### src/rtl/sound_tone_gen.sv
// Note-table square-wave tone generator with a linear-fade sample path for the DAC.
// Optional eat-effect warble is built only when SOUND_TONE_GEN_EAT_WARBLE_EN is defined.
module sound_tone_gen #(
    parameter int CLK_FREQ_HZ   = 50_000_000,
    parameter int AMP_MAX       = 16384,
    parameter int AMP_STEP      = 1024,
    parameter int RELEASE_TICK  = 1000,
    parameter int WARBLE_CYCLES = 2_500_000
) (
    input  logic        clk,
    input  logic        resetN,
    input  logic        Enable_Sound,
    input  logic [3:0]  frequency,
    input  logic        Enable_Eat,
    output logic        audio_out,
    output logic [15:0] sample,
    output logic        active
);

    localparam int REL_W = (RELEASE_TICK > 1) ? $clog2(RELEASE_TICK) : 1;
    localparam logic [15:0]      AMP_MAX_V  = 16'(AMP_MAX);
    localparam logic [15:0]      AMP_STEP_V = 16'(AMP_STEP);
    localparam logic [REL_W-1:0] REL_LAST   = REL_W'(RELEASE_TICK - 1);

    typedef enum logic [1:0] {
        IDLE    = 2'd0,
        PLAY    = 2'd1,
        RELEASE = 2'd2
    } state_t;

    state_t           state_reg, state_next;
    logic             phase_reg, phase_next;
    logic [19:0]      hp_cnt_reg, hp_cnt_next;
    logic [15:0]      amp_reg, amp_next;
    logic [3:0]       code_q_reg, code_q_next;
    logic [REL_W-1:0] rel_cnt_reg, rel_cnt_next;
    logic [3:0]       eff_code;
    logic [19:0]      hp_table [16];

    function automatic int note_freq(input int c);
        case (c)
            0:       return 523;
            1:       return 554;
            2:       return 587;
            3:       return 622;
            4:       return 659;
            5:       return 698;
            6:       return 740;
            7:       return 784;
            8:       return 831;
            9:       return 880;
            10:      return 932;
            11:      return 988;
            12:      return 1047;
            13:      return 1175;
            14:      return 1319;
            default: return 1568;
        endcase
    endfunction

    // Half-period table is pure elaboration-time constants.
    generate
        for (genvar gi = 0; gi < 16; gi++) begin : g_hp
            assign hp_table[gi] = 20'(CLK_FREQ_HZ / (2 * note_freq(gi)));
        end
    endgenerate

`ifdef SOUND_TONE_GEN_EAT_WARBLE_EN
    localparam int WRB_W = (WARBLE_CYCLES > 1) ? $clog2(WARBLE_CYCLES) : 1;
    localparam logic [WRB_W-1:0] WRB_LAST = WRB_W'(WARBLE_CYCLES - 1);

    logic [WRB_W-1:0] wrb_cnt_reg, wrb_cnt_next;
    logic             warble_sel_reg, warble_sel_next;

    always_comb begin
        wrb_cnt_next    = '0;
        warble_sel_next = 1'b0;
        if (state_reg == PLAY && Enable_Eat) begin
            if (wrb_cnt_reg == WRB_LAST) begin
                wrb_cnt_next    = '0;
                warble_sel_next = ~warble_sel_reg;
            end else begin
                wrb_cnt_next    = wrb_cnt_reg + WRB_W'(1);
                warble_sel_next = warble_sel_reg;
            end
        end
    end

    always_ff @(posedge clk) begin
        if (resetN) begin
            wrb_cnt_reg    <= '0;
            warble_sel_reg <= 1'b0;
        end else begin
            wrb_cnt_reg    <= wrb_cnt_next;
            warble_sel_reg <= warble_sel_next;
        end
    end

    assign eff_code = !warble_sel_reg      ? frequency :
                      (frequency > 4'd13)  ? 4'd15     : frequency + 4'd2;
`else
    logic unused_eat;
    assign unused_eat = Enable_Eat;
    assign eff_code   = frequency;
`endif

    // code_q is kept as observable state of the note currently sounding.
    logic unused_code;
    assign unused_code = ^code_q_reg;

    always_comb begin
        state_next   = state_reg;
        phase_next   = phase_reg;
        hp_cnt_next  = hp_cnt_reg;
        amp_next     = amp_reg;
        code_q_next  = code_q_reg;
        rel_cnt_next = rel_cnt_reg;

        // Note changes land only on a half-period boundary, so no short pulses.
        if (state_reg != IDLE) begin
            if (hp_cnt_reg == 20'd0) begin
                phase_next  = ~phase_reg;
                code_q_next = frequency;
                hp_cnt_next = hp_table[eff_code] - 20'd1;
            end else begin
                hp_cnt_next = hp_cnt_reg - 20'd1;
            end
        end

        case (state_reg)
            IDLE: begin
                if (Enable_Sound) begin
                    state_next   = PLAY;
                    code_q_next  = frequency;
                    hp_cnt_next  = hp_table[frequency] - 20'd1;
                    phase_next   = 1'b1;
                    amp_next     = AMP_MAX_V;
                    rel_cnt_next = '0;
                end
            end
            PLAY: begin
                if (!Enable_Sound) begin
                    state_next   = RELEASE;
                    rel_cnt_next = '0;
                end
            end
            RELEASE: begin
                if (Enable_Sound) begin
                    state_next   = PLAY;
                    amp_next     = AMP_MAX_V;
                    rel_cnt_next = '0;
                end else if (amp_reg == 16'd0) begin
                    state_next   = IDLE;
                    phase_next   = 1'b0;
                    hp_cnt_next  = 20'd0;
                    rel_cnt_next = '0;
                end else if (rel_cnt_reg == REL_LAST) begin
                    rel_cnt_next = '0;
                    amp_next     = (amp_reg > AMP_STEP_V) ? amp_reg - AMP_STEP_V : 16'd0;
                end else begin
                    rel_cnt_next = rel_cnt_reg + REL_W'(1);
                end
            end
            default: state_next = IDLE;
        endcase
    end

    always_ff @(posedge clk) begin
        if (resetN) begin
            state_reg   <= IDLE;
            phase_reg   <= 1'b0;
            hp_cnt_reg  <= 20'd0;
            amp_reg     <= 16'd0;
            code_q_reg  <= 4'd0;
            rel_cnt_reg <= '0;
        end else begin
            state_reg   <= state_next;
            phase_reg   <= phase_next;
            hp_cnt_reg  <= hp_cnt_next;
            amp_reg     <= amp_next;
            code_q_reg  <= code_q_next;
            rel_cnt_reg <= rel_cnt_next;
        end
    end

    assign active    = (state_reg != IDLE);
    assign audio_out = (state_reg == PLAY) && phase_reg;
    assign sample    = (state_reg == IDLE) ? 16'd0 :
                       phase_reg           ? amp_reg : (~amp_reg + 16'd1);

endmodule

### config.mk
export PLATFORM = ihp-sg13g2
export DESIGN_NAME = sound_tone_gen
export DESIGN_NICKNAME = d
export VERILOG_FILES = /design/src/rtl/sound_tone_gen.sv
export SDC_FILE = /design/constraint.sdc
export NUM_CORES = 1
export LEC_CHECK = 0
export BUFFER_PORTS_ARGS = -buffer_cell sg13g2_buf_2
export CORE_MARGIN = 25
export CORE_UTILIZATION = 50
export CTS_CLUSTER_SIZE = 5
export DETAILED_ROUTE_END_ITERATION = 6
export PLACE_DENSITY = 0.73
export SETUP_SLACK_MARGIN = 0.05
export SLEW_MARGIN = 20
export SYNTH_ARGS = -nofsm -noshare
export SYNTH_HDL_FRONTEND = slang
export SYNTH_SLANG_ARGS = --single-unit
### constraint.sdc
create_clock -name clk -period 4 [get_ports clk]
set_clock_uncertainty 0.15 [all_clocks]
set_input_delay 0.2 -clock clk [delete_from_list [all_inputs] [get_ports clk]]
set_output_delay 0.2 -clock clk [all_outputs]
set_load 0.02 [all_outputs]
# Yosys cells after proc, flatten, opt, wreduce, memory -nomap -nowiden
# Memories as Yosys holds them, arrays and structs flattened.
# Index checks and enable logic that the tools add are counted.
# totals
in_bits	8
word_cells	67
latchBits	0
mem_bits_ro	320
n_memories	1
ram_bits	0
ff_bits	49
# mem_list
memory	depth	width	rd	rd_ports_with_merged_regs	write_ports	line	source
(name not given)	16	20	1	0	0	135	hp_cnt_next = hp_table[frequency] - 20'd1;
# classes
reduce_logical	10
div	0
bitwise	3
mul	0
mux	33
shift	0
order_cmp	2
eq_ne	8
addsub	5
# ops
op	n
20-bit 2-to-1 mux	7
16-bit 2-to-1 mux	7
10-bit 2-to-1 mux	5
20-bit one-hot mux with 2 select lines	1
20-bit by 1-bit subtractor with 20-bit output, second input constant	2
16-bit one-hot mux with 2 select lines	1
10-bit one-hot mux with 3 select lines	1
20-bit logical NOT	1
16-bit by 1-bit adder with 16-bit output, second input constant	1
16-bit by 11-bit > comparator with 1-bit output, second input constant	1
16-bit logical NOT	1
16-bit inverter	1
16-bit by 11-bit subtractor with 16-bit output, second input constant	1
10-bit by 1-bit adder with 10-bit output, second input constant	1
10-bit == test, second input constant	1
3-bit != test, second input constant	3
2-bit 2-to-1 mux	4
2-bit one-hot mux with 3 select lines	1
3-bit AND reduction	2
5-bit greater-or-equal comparator, second input constant	1
1-bit 2-to-1 mux	5
4-bit inverter with 5-bit output	1
2-bit != test, second input constant	2
4-bit AND reduction	1
other kinds (8)	9

# Depth between registers and ports, before layout
# Gate-level depths: netlist (run 1).
# logic_depth
ltp_word	10
depth_mapped	8

# Least setup slack after synthesis (run 1)
# OpenSTA, ideal clock, no wires.
# synth_path
path_kind	register -> register
start	reg hp_cnt_reg[5]
end	reg hp_cnt_reg[0]
period_less_slack_ns	1.467
path_buffers	0
path_slack_ns	2.533
setup_time_ns	0.127
t_required_ns	3.723
stages_incl_launch_ff	7
t_arrival_ns	1.189
path_cell_list	dfrbpq_1 -> or4_1 -> nor4_2 -> nand2_2 -> o21ai_1 -> nand2_2 -> o21ai_1
# synth_via
elab_chain_len	6
# synth_rtl
element	line	source
from (decl)	33	logic [19:0] hp_cnt_reg, hp_cnt_next;
from (signal assigned)	179	hp_cnt_reg <= hp_cnt_next;
20-bit logical NOT (*)	121	if (hp_cnt_reg == 20'd0) begin
20-bit 2-to-1 mux (*)	121	
20-bit 2-to-1 mux (*)	120	if (state_reg != IDLE) begin
20-bit 2-to-1 mux	152	end else if (amp_reg == 16'd0) begin
20-bit 2-to-1 mux	148	if (Enable_Sound) begin
20-bit one-hot mux with 2 select lines (*)	130	case (state_reg)
# Every way passes the cells marked *; elsewhere a longest branch is shown, timed or not.
# A chain may end at the register's enable or synchronous reset.

# Final worst setup path (run 1)
# Ends and elaborated chain as after synthesis.

==> results of run 1 <==
-- per-layer routing --
layer   up-vias  track usage  wire, µm
Metal1     1411            -         -
Metal2     1208       0.1468      4961
Metal3       64      0.08915      4224
Metal4        0    0.0003874       358
Metal5        -            0         0
-- tightest hold or removal path, stage by stage --
cell	delay, ns
sg13g2_buf_2	0.07
sg13g2_inv_1	0.08
sg13g2_nand2_1	0.05
sg13g2_a21oi_1	0.03
-- power breakdown --
part	switching (W)	internal [W]	total, W
Clock	0.0000883	0.0000832	0.000172
Combinational	0.0000914	0.0000572	0.000149
Sequential	0.0000159	0.000551	0.000567
-- cells by family after synthesis --
group                  share of synthesized area
other                                   0.002821
multiplexers                             0.02468
flip-flops                                0.3713
AND/OR/NAND/NOR                           0.3230
buffers and inverters                    0.04972
AO/OA/AOI/OAI                             0.1579
XOR/XNOR                                 0.07053
-- layout make-up --
class / count / share of cell area
clock buffers: 9 / 0.02287
clock inverters: 1 / 0.0009530
inverters: 13 / 0.01239
multi-input cells: 300 / 0.5191
flip-flops and latches: 39 / 0.3345
tie cells: 49 / 0.06226
repair buffers: 33 / 0.04797
-- cell usage in the layout, fill, tap and decap left out, types with 7 or more instances in the layout --
cell type	instances
sg13g2_tiehi	39
sg13g2_buf_4	9
sg13g2_xnor2_1	17
sg13g2_nand3_1	9
sg13g2_a22oi_1	9
sg13g2_xor2_1	8
sg13g2_nor3_1	20
sg13g2_buf_2	14
sg13g2_o21ai_1	28
sg13g2_dfrbpq_1	39
sg13g2_tielo	10
sg13g2_and2_1	17
sg13g2_nor2_1	55
sg13g2_nand2b_1	8
sg13g2_a21oi_1	36
sg13g2_nand2_1	34
sg13g2_mux2_1	7
sg13g2_buf_1	18
sg13g2_inv_1	14
-- through the flow --
step	cell area, µm²	cells	util
CTS	5712	444	0.5766
detailed placement	5559	433	0.5612
finish	5712	444	0.5766
global placement	5559	433	0.5612
floorplan	5487	426	-
global route	5712	444	0.5766
-- worst paths after layout --
path                     to  slack (ns)  cells after the start
max           hp_cnt_reg[0]        2.15                      6
min             amp_reg[15]        0.10                      4
min reg2reg  hp_cnt_reg[19]        0.15                      1
max reg2reg   hp_cnt_reg[0]        2.15                      6
==> summary.log, run 1 <==
[sta] fraction of the cycle the final worst path needs 0.4624
[hold_path] worst hold-check path type in -> reg
[synth] Synth Flop Type sg13g2_dfrbpq_1
[place] GPL Wtd Cong 0.4904
[synth] most common library cells after synthesis sg13g2_nor2_1 (55), sg13g2_dfrbpq_1 (39), sg13g2_a21oi_1 (36)
[synth] Cell Area, Synth 5146 µm²
[critical_path] largest driver fanout on the critical path 7
[outcome] result of the run complete, no violations
[power_and_ir_drop] worst supply voltage drop on vdd 0.002297 V
[global_routing] pin count of the biggest net entering global routing 9
[route] total iterations of the first detailed-routing run 4
[route] average wire per cell in the routed design 21.50 µm
[sta] final setup violation count 0
[critical_path] critical path data arrival time 1.78 ns
[clock_tree] number of buffers inserted by post-CTS setup repair 0
[clock_tree] latest clock arrival within the worst-skew pair 0.23 ns
[critical_path] delay contributed by the slowest stage of the critical path 0.37 ns
[die] IO Pins 26
[sta] final worst-path setup slack 2.151 ns
[die] Tapcell Cnt 0
[cells_and_area] area taken by flip-flops and latches 1911 µm²
[die] x dimension of the die 151.4 µm
[clock_tree] clk sinks 39
[clock_tree] root buffer cell sg13g2_buf_4
[global_routing] first-pass GRT wire length 15,640 µm
[synth] Mean Syn Cell Area 13.58 µm²
[sta] worst relative slew slack 0.8361
[die] initial cell density of the core 0.5194
[sta] setup repair after global routing missed its margin false
[synth] count leader, synth sg13g2_nor2_1
[flow_run] max-cap viol count 0
[critical_path] list of cells traversed by the critical path or4_1, nor4_2, nand2_2, o21ai_1, nand2_2, o21ai_1
[clock_tree] clock slew at reported path FFs 0.04 ns
[sta] final-report max-slew violation count 0
[critical_path] launching instance or port of the critical path hp_cnt_reg[5]
[route] number of remaining DRC errors 0
[sta] Setup TNS 0 ns
[global_routing] vias in the first global route 2,648
[synth] yosys synthesis warning count 1
[critical_path] reg2reg start hp_cnt_reg[5]
[cells_and_area] proportion of layout cells with a drive suffix above 1 0.07207
[power_and_ir_drop] total power divided by cell area 155.4 nW/µm²
[sta] slew of the pin with the lowest slew margin 0.4109 ns
[sta] clock period minus worst slack 1.849 ns
[route] count of nets left with antenna violations after detail routing 0
[cells_and_area] n_diodes 0
[cells_and_area] area overhead of the layout relative to synthesis 11.00%
[hold_path] origin of the worst min-delay path resetN
[synth] share of the synthesized area in the top cell type 0.3713
[critical_path] data required time of the critical path 3.93 ns
[sta] highest clock rate 0.5407 GHz
[place] Buffers on Ports 14
[synth] cell type with the largest total area after synthesis sg13g2_dfrbpq_1
[sta] worst slack on hold paths 0.1007 ns
[route] drt total wl 9544 µm
[die] Die Area 22,940 µm²
[global_routing] Global Route Usage Sum 0.05747
[clock_tree] maximum clock insertion buffer count 2
[critical_path] kind of end point of the critical path flip-flop
[place] dpl ws 2.182 ns
[cells_and_area] Post-layout nets 453
[global_routing] remaining global-route overflow 0
[synth] post-synthesis cell count 379
[clock_tree] level count of the clock H-tree 3
[die] Core ar. 9907 µm²
[clock_tree] clock tree from TritonCTS built
[critical_path] critical path class reg -> reg
[synth] largest cells by area after synthesis sg13g2_dfrbpq_1 (37%), sg13g2_nor2_1 (7.8%), sg13g2_a21oi_1 (6.3%)
[die] vertical extent of the die 151.4 µm
[critical_path] startpoint type of the worst setup path flip-flop
[synth] number of register bits inferred by synthesis 39
[synth] count of different cell masters after synthesis 34
[cells_and_area] fill cell count 581
[route] via total after detailed routing 2,683
[power_and_ir_drop] Static Leakage 277.9 nW
[clock_tree] # hold bufs at CTS 1
[critical_path] Largest delay share family, worst path simple AND/OR/NAND/NOR gates
[die] count of standard-cell rows 26
[route] average via count per standard cell 6.043
[route] starting DRC count in detailed routing 197
[sta] final-report hold violation count 0
[place] final HPWL from detailed placement 7598 µm
[critical_path] Buf+Inv Stages, Crit Path 0
[global_routing] number of antenna violations at the first check in global routing 0
[synth] portion of the post-synthesis area used by sequential elements 0.3713
[sta] max-fanout violation count 0
[clock_tree] total CTS buffers 9
[critical_path] CP max-delay cell sg13g2_o21ai_1
[power_and_ir_drop] post-layout total power 0.0008877 W
[cells_and_area] max reg flops 20
[clock_tree] number of gates resized after CTS 0
[cells_and_area] area of the multi-input gates 2965 µm²
Power figures use the tool's default switching activity.
==> run 2, diff against run 1 <==
- PLACE_DENSITY: 0.73 -> 0.76
- clock period: 4 -> 1.7 ns (I/O delays scaled with it)
==> summary.log, run 2 (same netlist as run 1, synthesis figures left out) <==
[clock_tree] clock slew at reported path FFs 0.04 ns [about the same]
[cells_and_area] area overhead of the layout relative to synthesis 12.66%
[clock_tree] total CTS buffers 9 [unchanged]
[die] initial cell density of the core 0.5194 [unchanged]
[critical_path] reg2reg start hp_cnt_reg[15]
[sta] final worst-path setup slack 0.1393 ns [-2.011 ns]
[global_routing] Global Route Usage Sum 0.05963 [+0.002161]
[flow_run] max-cap viol count 0 [unchanged]
[sta] max-fanout violation count 0 [unchanged]
[clock_tree] latest clock arrival within the worst-skew pair 0.23 ns [about the same]
[critical_path] critical path class reg -> reg
[die] Tapcell Cnt 0 [unchanged]
[die] vertical extent of the die 151.4 µm [unchanged]
[sta] final-report max-slew violation count 0 [unchanged]
[cells_and_area] commonest cells after routing, fill and taps aside sg13g2_nor2_1 (54), sg13g2_dfrbpq_1 (39), sg13g2_tiehi (39)
[route] Metal3 wire len 4316 µm [+2.2%]
[critical_path] kind of end point of the critical path flip-flop
[hold_path] capture endpoint of the worst hold path hp_cnt_reg[10]
[clock_tree] level count of the clock H-tree 3 [unchanged]
[power_and_ir_drop] Static Leakage 277.1 nW [-0.31%]
[sta] final-report hold violation count 0 [unchanged]
[route] average wire per cell in the routed design 21.53 µm [+0.17%]
[route] via total after detailed routing 2,787 [+3.9%]
[cells_and_area] commonest non-fill, non-tap cell in the layout sg13g2_nor2_1
[sta] fraction of the cycle the final worst path needs 0.9180 [+0.4557]
[sta] highest clock rate 0.6407 GHz [+19%]
[cells_and_area] max reg flops 20 [unchanged]
[route] wire length on Metal4 449 µm [+25%]
[critical_path] delay contributed by the slowest stage of the critical path 0.22 ns [-0.15 ns]
[critical_path] startpoint type of the worst setup path flip-flop
[place] dpl ws 0.1629 ns [-2.019 ns]
[route] drt total wl 9732 µm [+2.0%]
[cells_and_area] n_diodes 0 [unchanged]
[critical_path] data required time of the critical path 1.65 ns [-2.28 ns]
[route] starting DRC count in detailed routing 197 [unchanged]
[place] Buffers on Ports 14 [unchanged]
[die] IO Pins 26 [unchanged]
[critical_path] list of cells traversed by the critical path nor3_1, and4_1, buf_1, and3_2, nor2_1, nand2_1, o21ai_1
[clock_tree] clk sinks 39 [unchanged]
[hold_path] worst hold-check path type in -> reg
[cells_and_area] Post-layout nets 461 [+1.8%]
[sta] final setup violation count 0 [unchanged]
[outcome] result of the run complete, no violations
[critical_path] critical path data arrival time 1.51 ns [-0.27 ns]
[route] number of remaining DRC errors 0 [unchanged]
[die] Core ar. 9907 µm² [unchanged]
[hold_path] Worst Hold Depth 4 [unchanged]
[place] GPL Wtd Cong 0.4854 [-1.0%]
[critical_path] reg-to-reg slack, setup 0.14 ns [-2.01 ns]
[critical_path] CP max-delay cell sg13g2_nor3_1
[route] total iterations of the first detailed-routing run 4 [unchanged]
[route] wire length the detailed router placed on Metal2 4966 µm [+0.10%]
[global_routing] remaining global-route overflow 0 [unchanged]
[critical_path] capture instance of the worst register-to-register path hp_cnt_reg[14]
[die] x dimension of the die 151.4 µm [unchanged]
[critical_path] largest driver fanout on the critical path 6 [-1]
[sta] worst relative slew slack 0.8846 [+0.04846]
[clock_tree] root buffer cell sg13g2_buf_4
[critical_path] Largest delay share family, worst path simple AND/OR/NAND/NOR gates
[global_routing] first-pass GRT wire length 16,270 µm [+4.1%]
[cells_and_area] proportion of layout cells with a drive suffix above 1 0.07965 [+0.007574]
[critical_path] Reg2Reg Depth 7 [+1]
[route] count of nets left with antenna violations after detail routing 0 [unchanged]
[hold_path] origin of the worst min-delay path frequency[0]
[place] final HPWL from detailed placement 7748 µm [+2.0%]
[global_routing] vias in the first global route 2,709 [+2.3%]
[sta] clock period minus worst slack 1.561 ns [-0.2888 ns]
[clock_tree] clock tree from TritonCTS built
[global_routing] number of antenna violations at the first check in global routing 0 [unchanged]
[global_routing] pin count of the biggest net entering global routing 9 [unchanged]
[sta] Setup TNS 0 ns [unchanged]
[clock_tree] maximum clock insertion buffer count 2 [unchanged]
[die] count of standard-cell rows 26 [unchanged]
[route] average via count per standard cell 6.166 [+2.0%]
[die] Die Area 22,940 µm² [unchanged]
[sta] slew of the pin with the lowest slew margin 0.2893 ns [-0.1215 ns]
[sta] setup repair after global routing missed its margin false
[power_and_ir_drop] worst supply voltage drop on vdd 0.003725 V [+62%]
[power_and_ir_drop] total power divided by cell area 361.8 nW/µm² [+130%]
[critical_path] Buf+Inv Stages, Crit Path 1 [+1]
run 2: changes by cell type in the layout (fill, tap and decap cells not counted):
cell and delta:
sg13g2_buf_2 +2, sg13g2_nor4_1 -1, sg13g2_nor2_2 +1, sg13g2_nor2_1 -1
sg13g2_buf_1 +5, sg13g2_dlygate4sd3_1 +1, sg13g2_nor4_2 +1
run 2: repair_timing:
| item | in CTS | in global routing |
|---|---|---|
| endpoints found under the setup margin | 0 | 3 |
| hold buffers | 2 | 0 |
| endpoints found under the hold margin | 7 | 0 |
| resized for setup | 0 | 3 |
| setup buffers | 0 | 0 |
run 2: worst min-delay path: cells and delay by family:
family / cells / cell delay [ns]
buffers and inverters: 1 / 0.08
XOR/XNOR: 1 / 0.08
AO/OA/AOI/OAI: 2 / 0.12
run 2: area by class of cell:
| type | count | area (µm²) |
|---|---|---|
| clock buffers | 9 | 130.6 |
| clock inverters | 1 | 5.443 |
| fillers | 555 | 4110 |
| inverters | 13 | 70.76 |
| multi-input cells | 300 | 2979 |
| flip-flops and latches | 39 | 1911 |
| tie cells | 49 | 355.6 |
| repair buffers | 41 | 344.7 |
run 2: routing by layer:
| layer | part of all wire | global-route usage | vias to the layer above |
|---|---|---|---|
| Metal5 | 0 | 0 | - |
| Metal4 | 0.046 | 0.0007749 | 0 |
| Metal3 | 0.44 | 0.08990 | 96 |
| Metal2 | 0.51 | 0.1554 | 1264 |
| Metal1 | - | - | 1427 |
run 2: power by group:
group          switching, W  total [W]  internal (W)
registers         0.0000368    0.00133       0.00130
logic              0.000221   0.000364      0.000142
clock network      0.000203   0.000399      0.000196
run 2: worst max-delay path by stage:
stage,from,endpoint,slack (ns),cells after the start
global placement,hp_cnt_reg[0],hp_cnt_reg[0],0.20,7
finish,hp_cnt_reg[15],hp_cnt_reg[14],0.14,7
floorplan,hp_cnt_reg[5],hp_cnt_reg[0],0.23,6
detailed placement,state_reg[0],hp_cnt_reg[4],0.16,8
global route,hp_cnt_reg[15],hp_cnt_reg[14],0.05,7
CTS,hp_cnt_reg[0],hp_cnt_reg[14],0.14,7
run 2: through the flow:
| step | util | total power (W) | cell area [µm²] | instances | hold slack [ns] |
|---|---|---|---|---|---|
| 2_1_floorplan | - | 0.001618 | 5487 | 426 | 0.08465 |
| 3_3_place_gp | 0.5665 | 0.001690 | 5612 | 440 | 0.1254 |
| 3_5_place_dp | 0.5665 | 0.001700 | 5612 | 440 | 0.1282 |
| 4_1_cts | 0.5835 | 0.002103 | 5781 | 452 | 0.02630 |
| 5_1_grt | 0.5852 | 0.002194 | 5797 | 452 | 0.04574 |
| 6_report | 0.5852 | 0.002097 | 5797 | 452 | 0.03512 |
==> run 3, diff against run 2 <==
- GPL_TIMING_DRIVEN: not set -> 0
- SETUP_SLACK_MARGIN: 0.05 -> 0.15
==> summary.log, run 3 (same netlist as run 1, synthesis figures left out) <==
[outcome] result of the run complete, no violations
[die] count of standard-cell rows 26 [unchanged]
[critical_path] data required time of the critical path 1.66 ns [about the same]
[place] Cell Count Post-Placement 449 [+2.0%]
[global_routing] remaining global-route overflow 0 [unchanged]
[cells_and_area] Post-layout nets 499 [+8.2%]
[global_routing] Global Route Usage Sum 0.06387 [+0.004238]
[power_and_ir_drop] net switching component of the power 0.0004903 W [+6.3%]
[place] dpl ws -0.08158 ns [-0.2445 ns]
[clock_tree] latest clock arrival within the worst-skew pair 0.23 ns [about the same]
[sta] final worst-path setup slack 0.1736 ns [+0.03425 ns]
[hold_path] origin of the worst min-delay path frequency[1]
[clock_tree] root buffer cell sg13g2_buf_4
[place] Placed Instance Area 5674 µm² [+1.1%]
[power_and_ir_drop] sw frac 0.2274 [+0.007560]
[global_routing] number of antenna violations at the first check in global routing 0 [unchanged]
[sta] highest clock rate 0.6551 GHz [+2.2%]
[clock_tree] total CTS buffers 9 [unchanged]
[global_routing] first-pass GRT wire length 17,190 µm [+5.6%]
[cells_and_area] area overhead of the layout relative to synthesis 19.53%
[critical_path] critical path data arrival time 1.48 ns [-0.03 ns]
[sta] final-report max-slew violation count 0 [unchanged]
[route] wire length on Metal4 692 µm [+54%]
[critical_path] list of cells traversed by the critical path or4_1, buf_2, nor4_2, nand3_1, or3_1, mux2_1, nor2_1
[route] wire length the detailed router placed on Metal2 5648 µm [+14%]
[critical_path] CP max-delay cell sg13g2_or4_1
[place] Buffers on Ports 11 [-3]
[clock_tree] clock slew at reported path FFs 0.05 ns [about the same]
[flow_run] max-cap viol count 0 [unchanged]
[sta] setup repair after global routing missed its margin false
[power_and_ir_drop] internal power of the cells 0.001665 W [+1.8%]
[sta] clock period minus worst slack 1.526 ns [-0.03425 ns]
[critical_path] kind of end point of the critical path flip-flop
[hold_path] worst hold-check path type in -> reg
[sta] worst relative slew slack 0.9046 [+0.01995]
[cells_and_area] proportion of layout cells with a drive suffix above 1 0.1143 [+0.03464]
[die] IO Pins 26 [unchanged]
[sta] fraction of the cycle the final worst path needs 0.8979 [-0.02015]
[critical_path] critical path class reg -> reg
[route] total iterations of the first detailed-routing run 5 [+1]
[route] via total after detailed routing 2,941 [+5.5%]
[die] vertical extent of the die 151.4 µm [unchanged]
[clock_tree] clock tree from TritonCTS built
[sta] Setup TNS 0 ns [unchanged]
[cells_and_area] n_diodes 0 [unchanged]
[cells_and_area] max reg flops 20 [unchanged]
[die] x dimension of the die 151.4 µm [unchanged]
[power_and_ir_drop] total power divided by cell area 350.5 nW/µm² [-3.1%]
[global_routing] pin count of the biggest net entering global routing 9 [unchanged]
[route] Metal3 wire len 4627 µm [+7.2%]
[route] average wire per cell in the routed design 22.48 µm [+4.4%]
[cells_and_area] commonest cells after routing, fill and taps aside sg13g2_buf_1 (56), sg13g2_nor2_1 (52), sg13g2_tiehi (39)
[critical_path] launching instance or port of the critical path hp_cnt_reg[8]
[cells_and_area] Layout Cell Area excl Fill 6151 µm² [+6.1%]
[critical_path] reg2reg start hp_cnt_reg[8]
[die] initial cell density of the core 0.5194 [unchanged]
[die] Die Area 22,940 µm² [unchanged]
[sta] final setup violation count 0 [unchanged]
[place] GPL Wtd Cong 0.4869 [+0.31%]
[global_routing] vias in the first global route 2,804 [+3.5%]
[route] drt total wl 11,020 µm [+13%]
[route] number of remaining DRC errors 0 [unchanged]
[cells_and_area] fill cell count 556 [+0.18%]
[clock_tree] level count of the clock H-tree 3 [unchanged]
[sta] slew of the pin with the lowest slew margin 0.2393 ns [-0.05002 ns]
[route] average via count per standard cell 6.002 [-2.7%]
[sta] max-fanout violation count 0 [unchanged]
[cells_and_area] commonest non-fill, non-tap cell in the layout sg13g2_buf_1
[critical_path] startpoint type of the worst setup path flip-flop
[route] starting DRC count in detailed routing 301 [+53%]
[route] count of nets left with antenna violations after detail routing 0 [unchanged]
[place] final HPWL from detailed placement 8130 µm [+4.9%]
[critical_path] delay contributed by the slowest stage of the critical path 0.25 ns [+0.03 ns]
[power_and_ir_drop] Static Leakage 255.6 nW [-7.8%]
[power_and_ir_drop] Flop pwr share 0.621 [-0.015]
[power_and_ir_drop] worst supply voltage drop on vdd 0.005920 V [+59%]
[power_and_ir_drop] part of the total power dissipated in the clock network 0.190 [about the same]
[sta] final-report hold violation count 0 [unchanged]
[cells_and_area] Post-Layout Cell Count 490 [+8.4%]
[power_and_ir_drop] Gate power share 0.188 [+0.015]
[die] Core ar. 9907 µm² [unchanged]
[die] Tapcell Cnt 0 [unchanged]
[critical_path] largest driver fanout on the critical path 4 [-2]
[clock_tree] clk sinks 39 [unchanged]
[clock_tree] maximum clock insertion buffer count 2 [unchanged]
run 3: cell types whose count changed in the layout (fill, tap and decap cells not counted), sizes merged:
cell  delta
buf     +38
run 3: layout make-up:
class / count / area (µm²) / share of cell area
timing repair buffer: 54 / 450.0 / 0.07316
clock buffer: 9 / 130.6 / 0.02124
tie: 49 / 355.6 / 0.05782
sequential: 39 / 1921 / 0.3124
inverter: 13 / 70.76 / 0.01150
clock inverter: 1 / 5.443 / 0.0008850
multi-input combinational: 300 / 3026 / 0.4920
buffer: 25 / 190.5 / 0.03097
run 3: worst paths after layout:
check             slack (ns)  depth (start not counted)             end
hold / removal          0.15                          6   hp_cnt_reg[5]
setup / recovery        0.17                          7  hp_cnt_reg[18]
setup reg to reg        0.17                          7  hp_cnt_reg[18]
hold reg to reg         0.17                          1  hp_cnt_reg[19]
run 3: metrics by stage:
stage / total power, W / hold WS, ns / util
after floorplan: 0.001618 / 0.08465 / -
after global placement: 0.001690 / 0.1437 / 0.5639
after detailed placement: 0.001706 / 0.1473 / 0.5727
after CTS: 0.002127 / 0.1255 / 0.5965
after global routing: 0.002252 / 0.1447 / 0.6209
final: 0.002156 / 0.1464 / 0.6209
run 3: per-layer routing:
| layer | share of wire | global-route usage |
|---|---|---|
| Metal4 | 0.063 | 0.004068 |
| Metal3 | 0.42 | 0.09409 |
| Metal5 | 0.0043 | 0 |
| Metal2 | 0.51 | 0.1660 |
run 3: worst max-delay path, delay by kind of cell (launching register included):
kind	cells	cell delay [ns]
buf+inv	1	0.11
flops	1	0.20
mux	1	0.12
simple gates	5	0.84
run 3: power by group through the flow:
stage | clock [W] | sequential [W] | combinational (W)
floorplan | 0 | 0.00134 | 0.000281
finish | 0.000411 | 0.00134 | 0.000406
global placement | 0 | 0.00135 | 0.000345
global route | 0.000460 | 0.00134 | 0.000450
CTS | 0.000422 | 0.00133 | 0.000372
detailed placement | 0 | 0.00135 | 0.000358
run 3: what timing repair did:
action | 4_1_cts | 5_1_grt
hold buffers | 2 | 0
setup endpoints to repair | 19 | 39
resized for setup | 4 | 21
hold endpoints to repair | 4 | 0
setup buffers | 5 | 24
pin swaps | 3 | 14
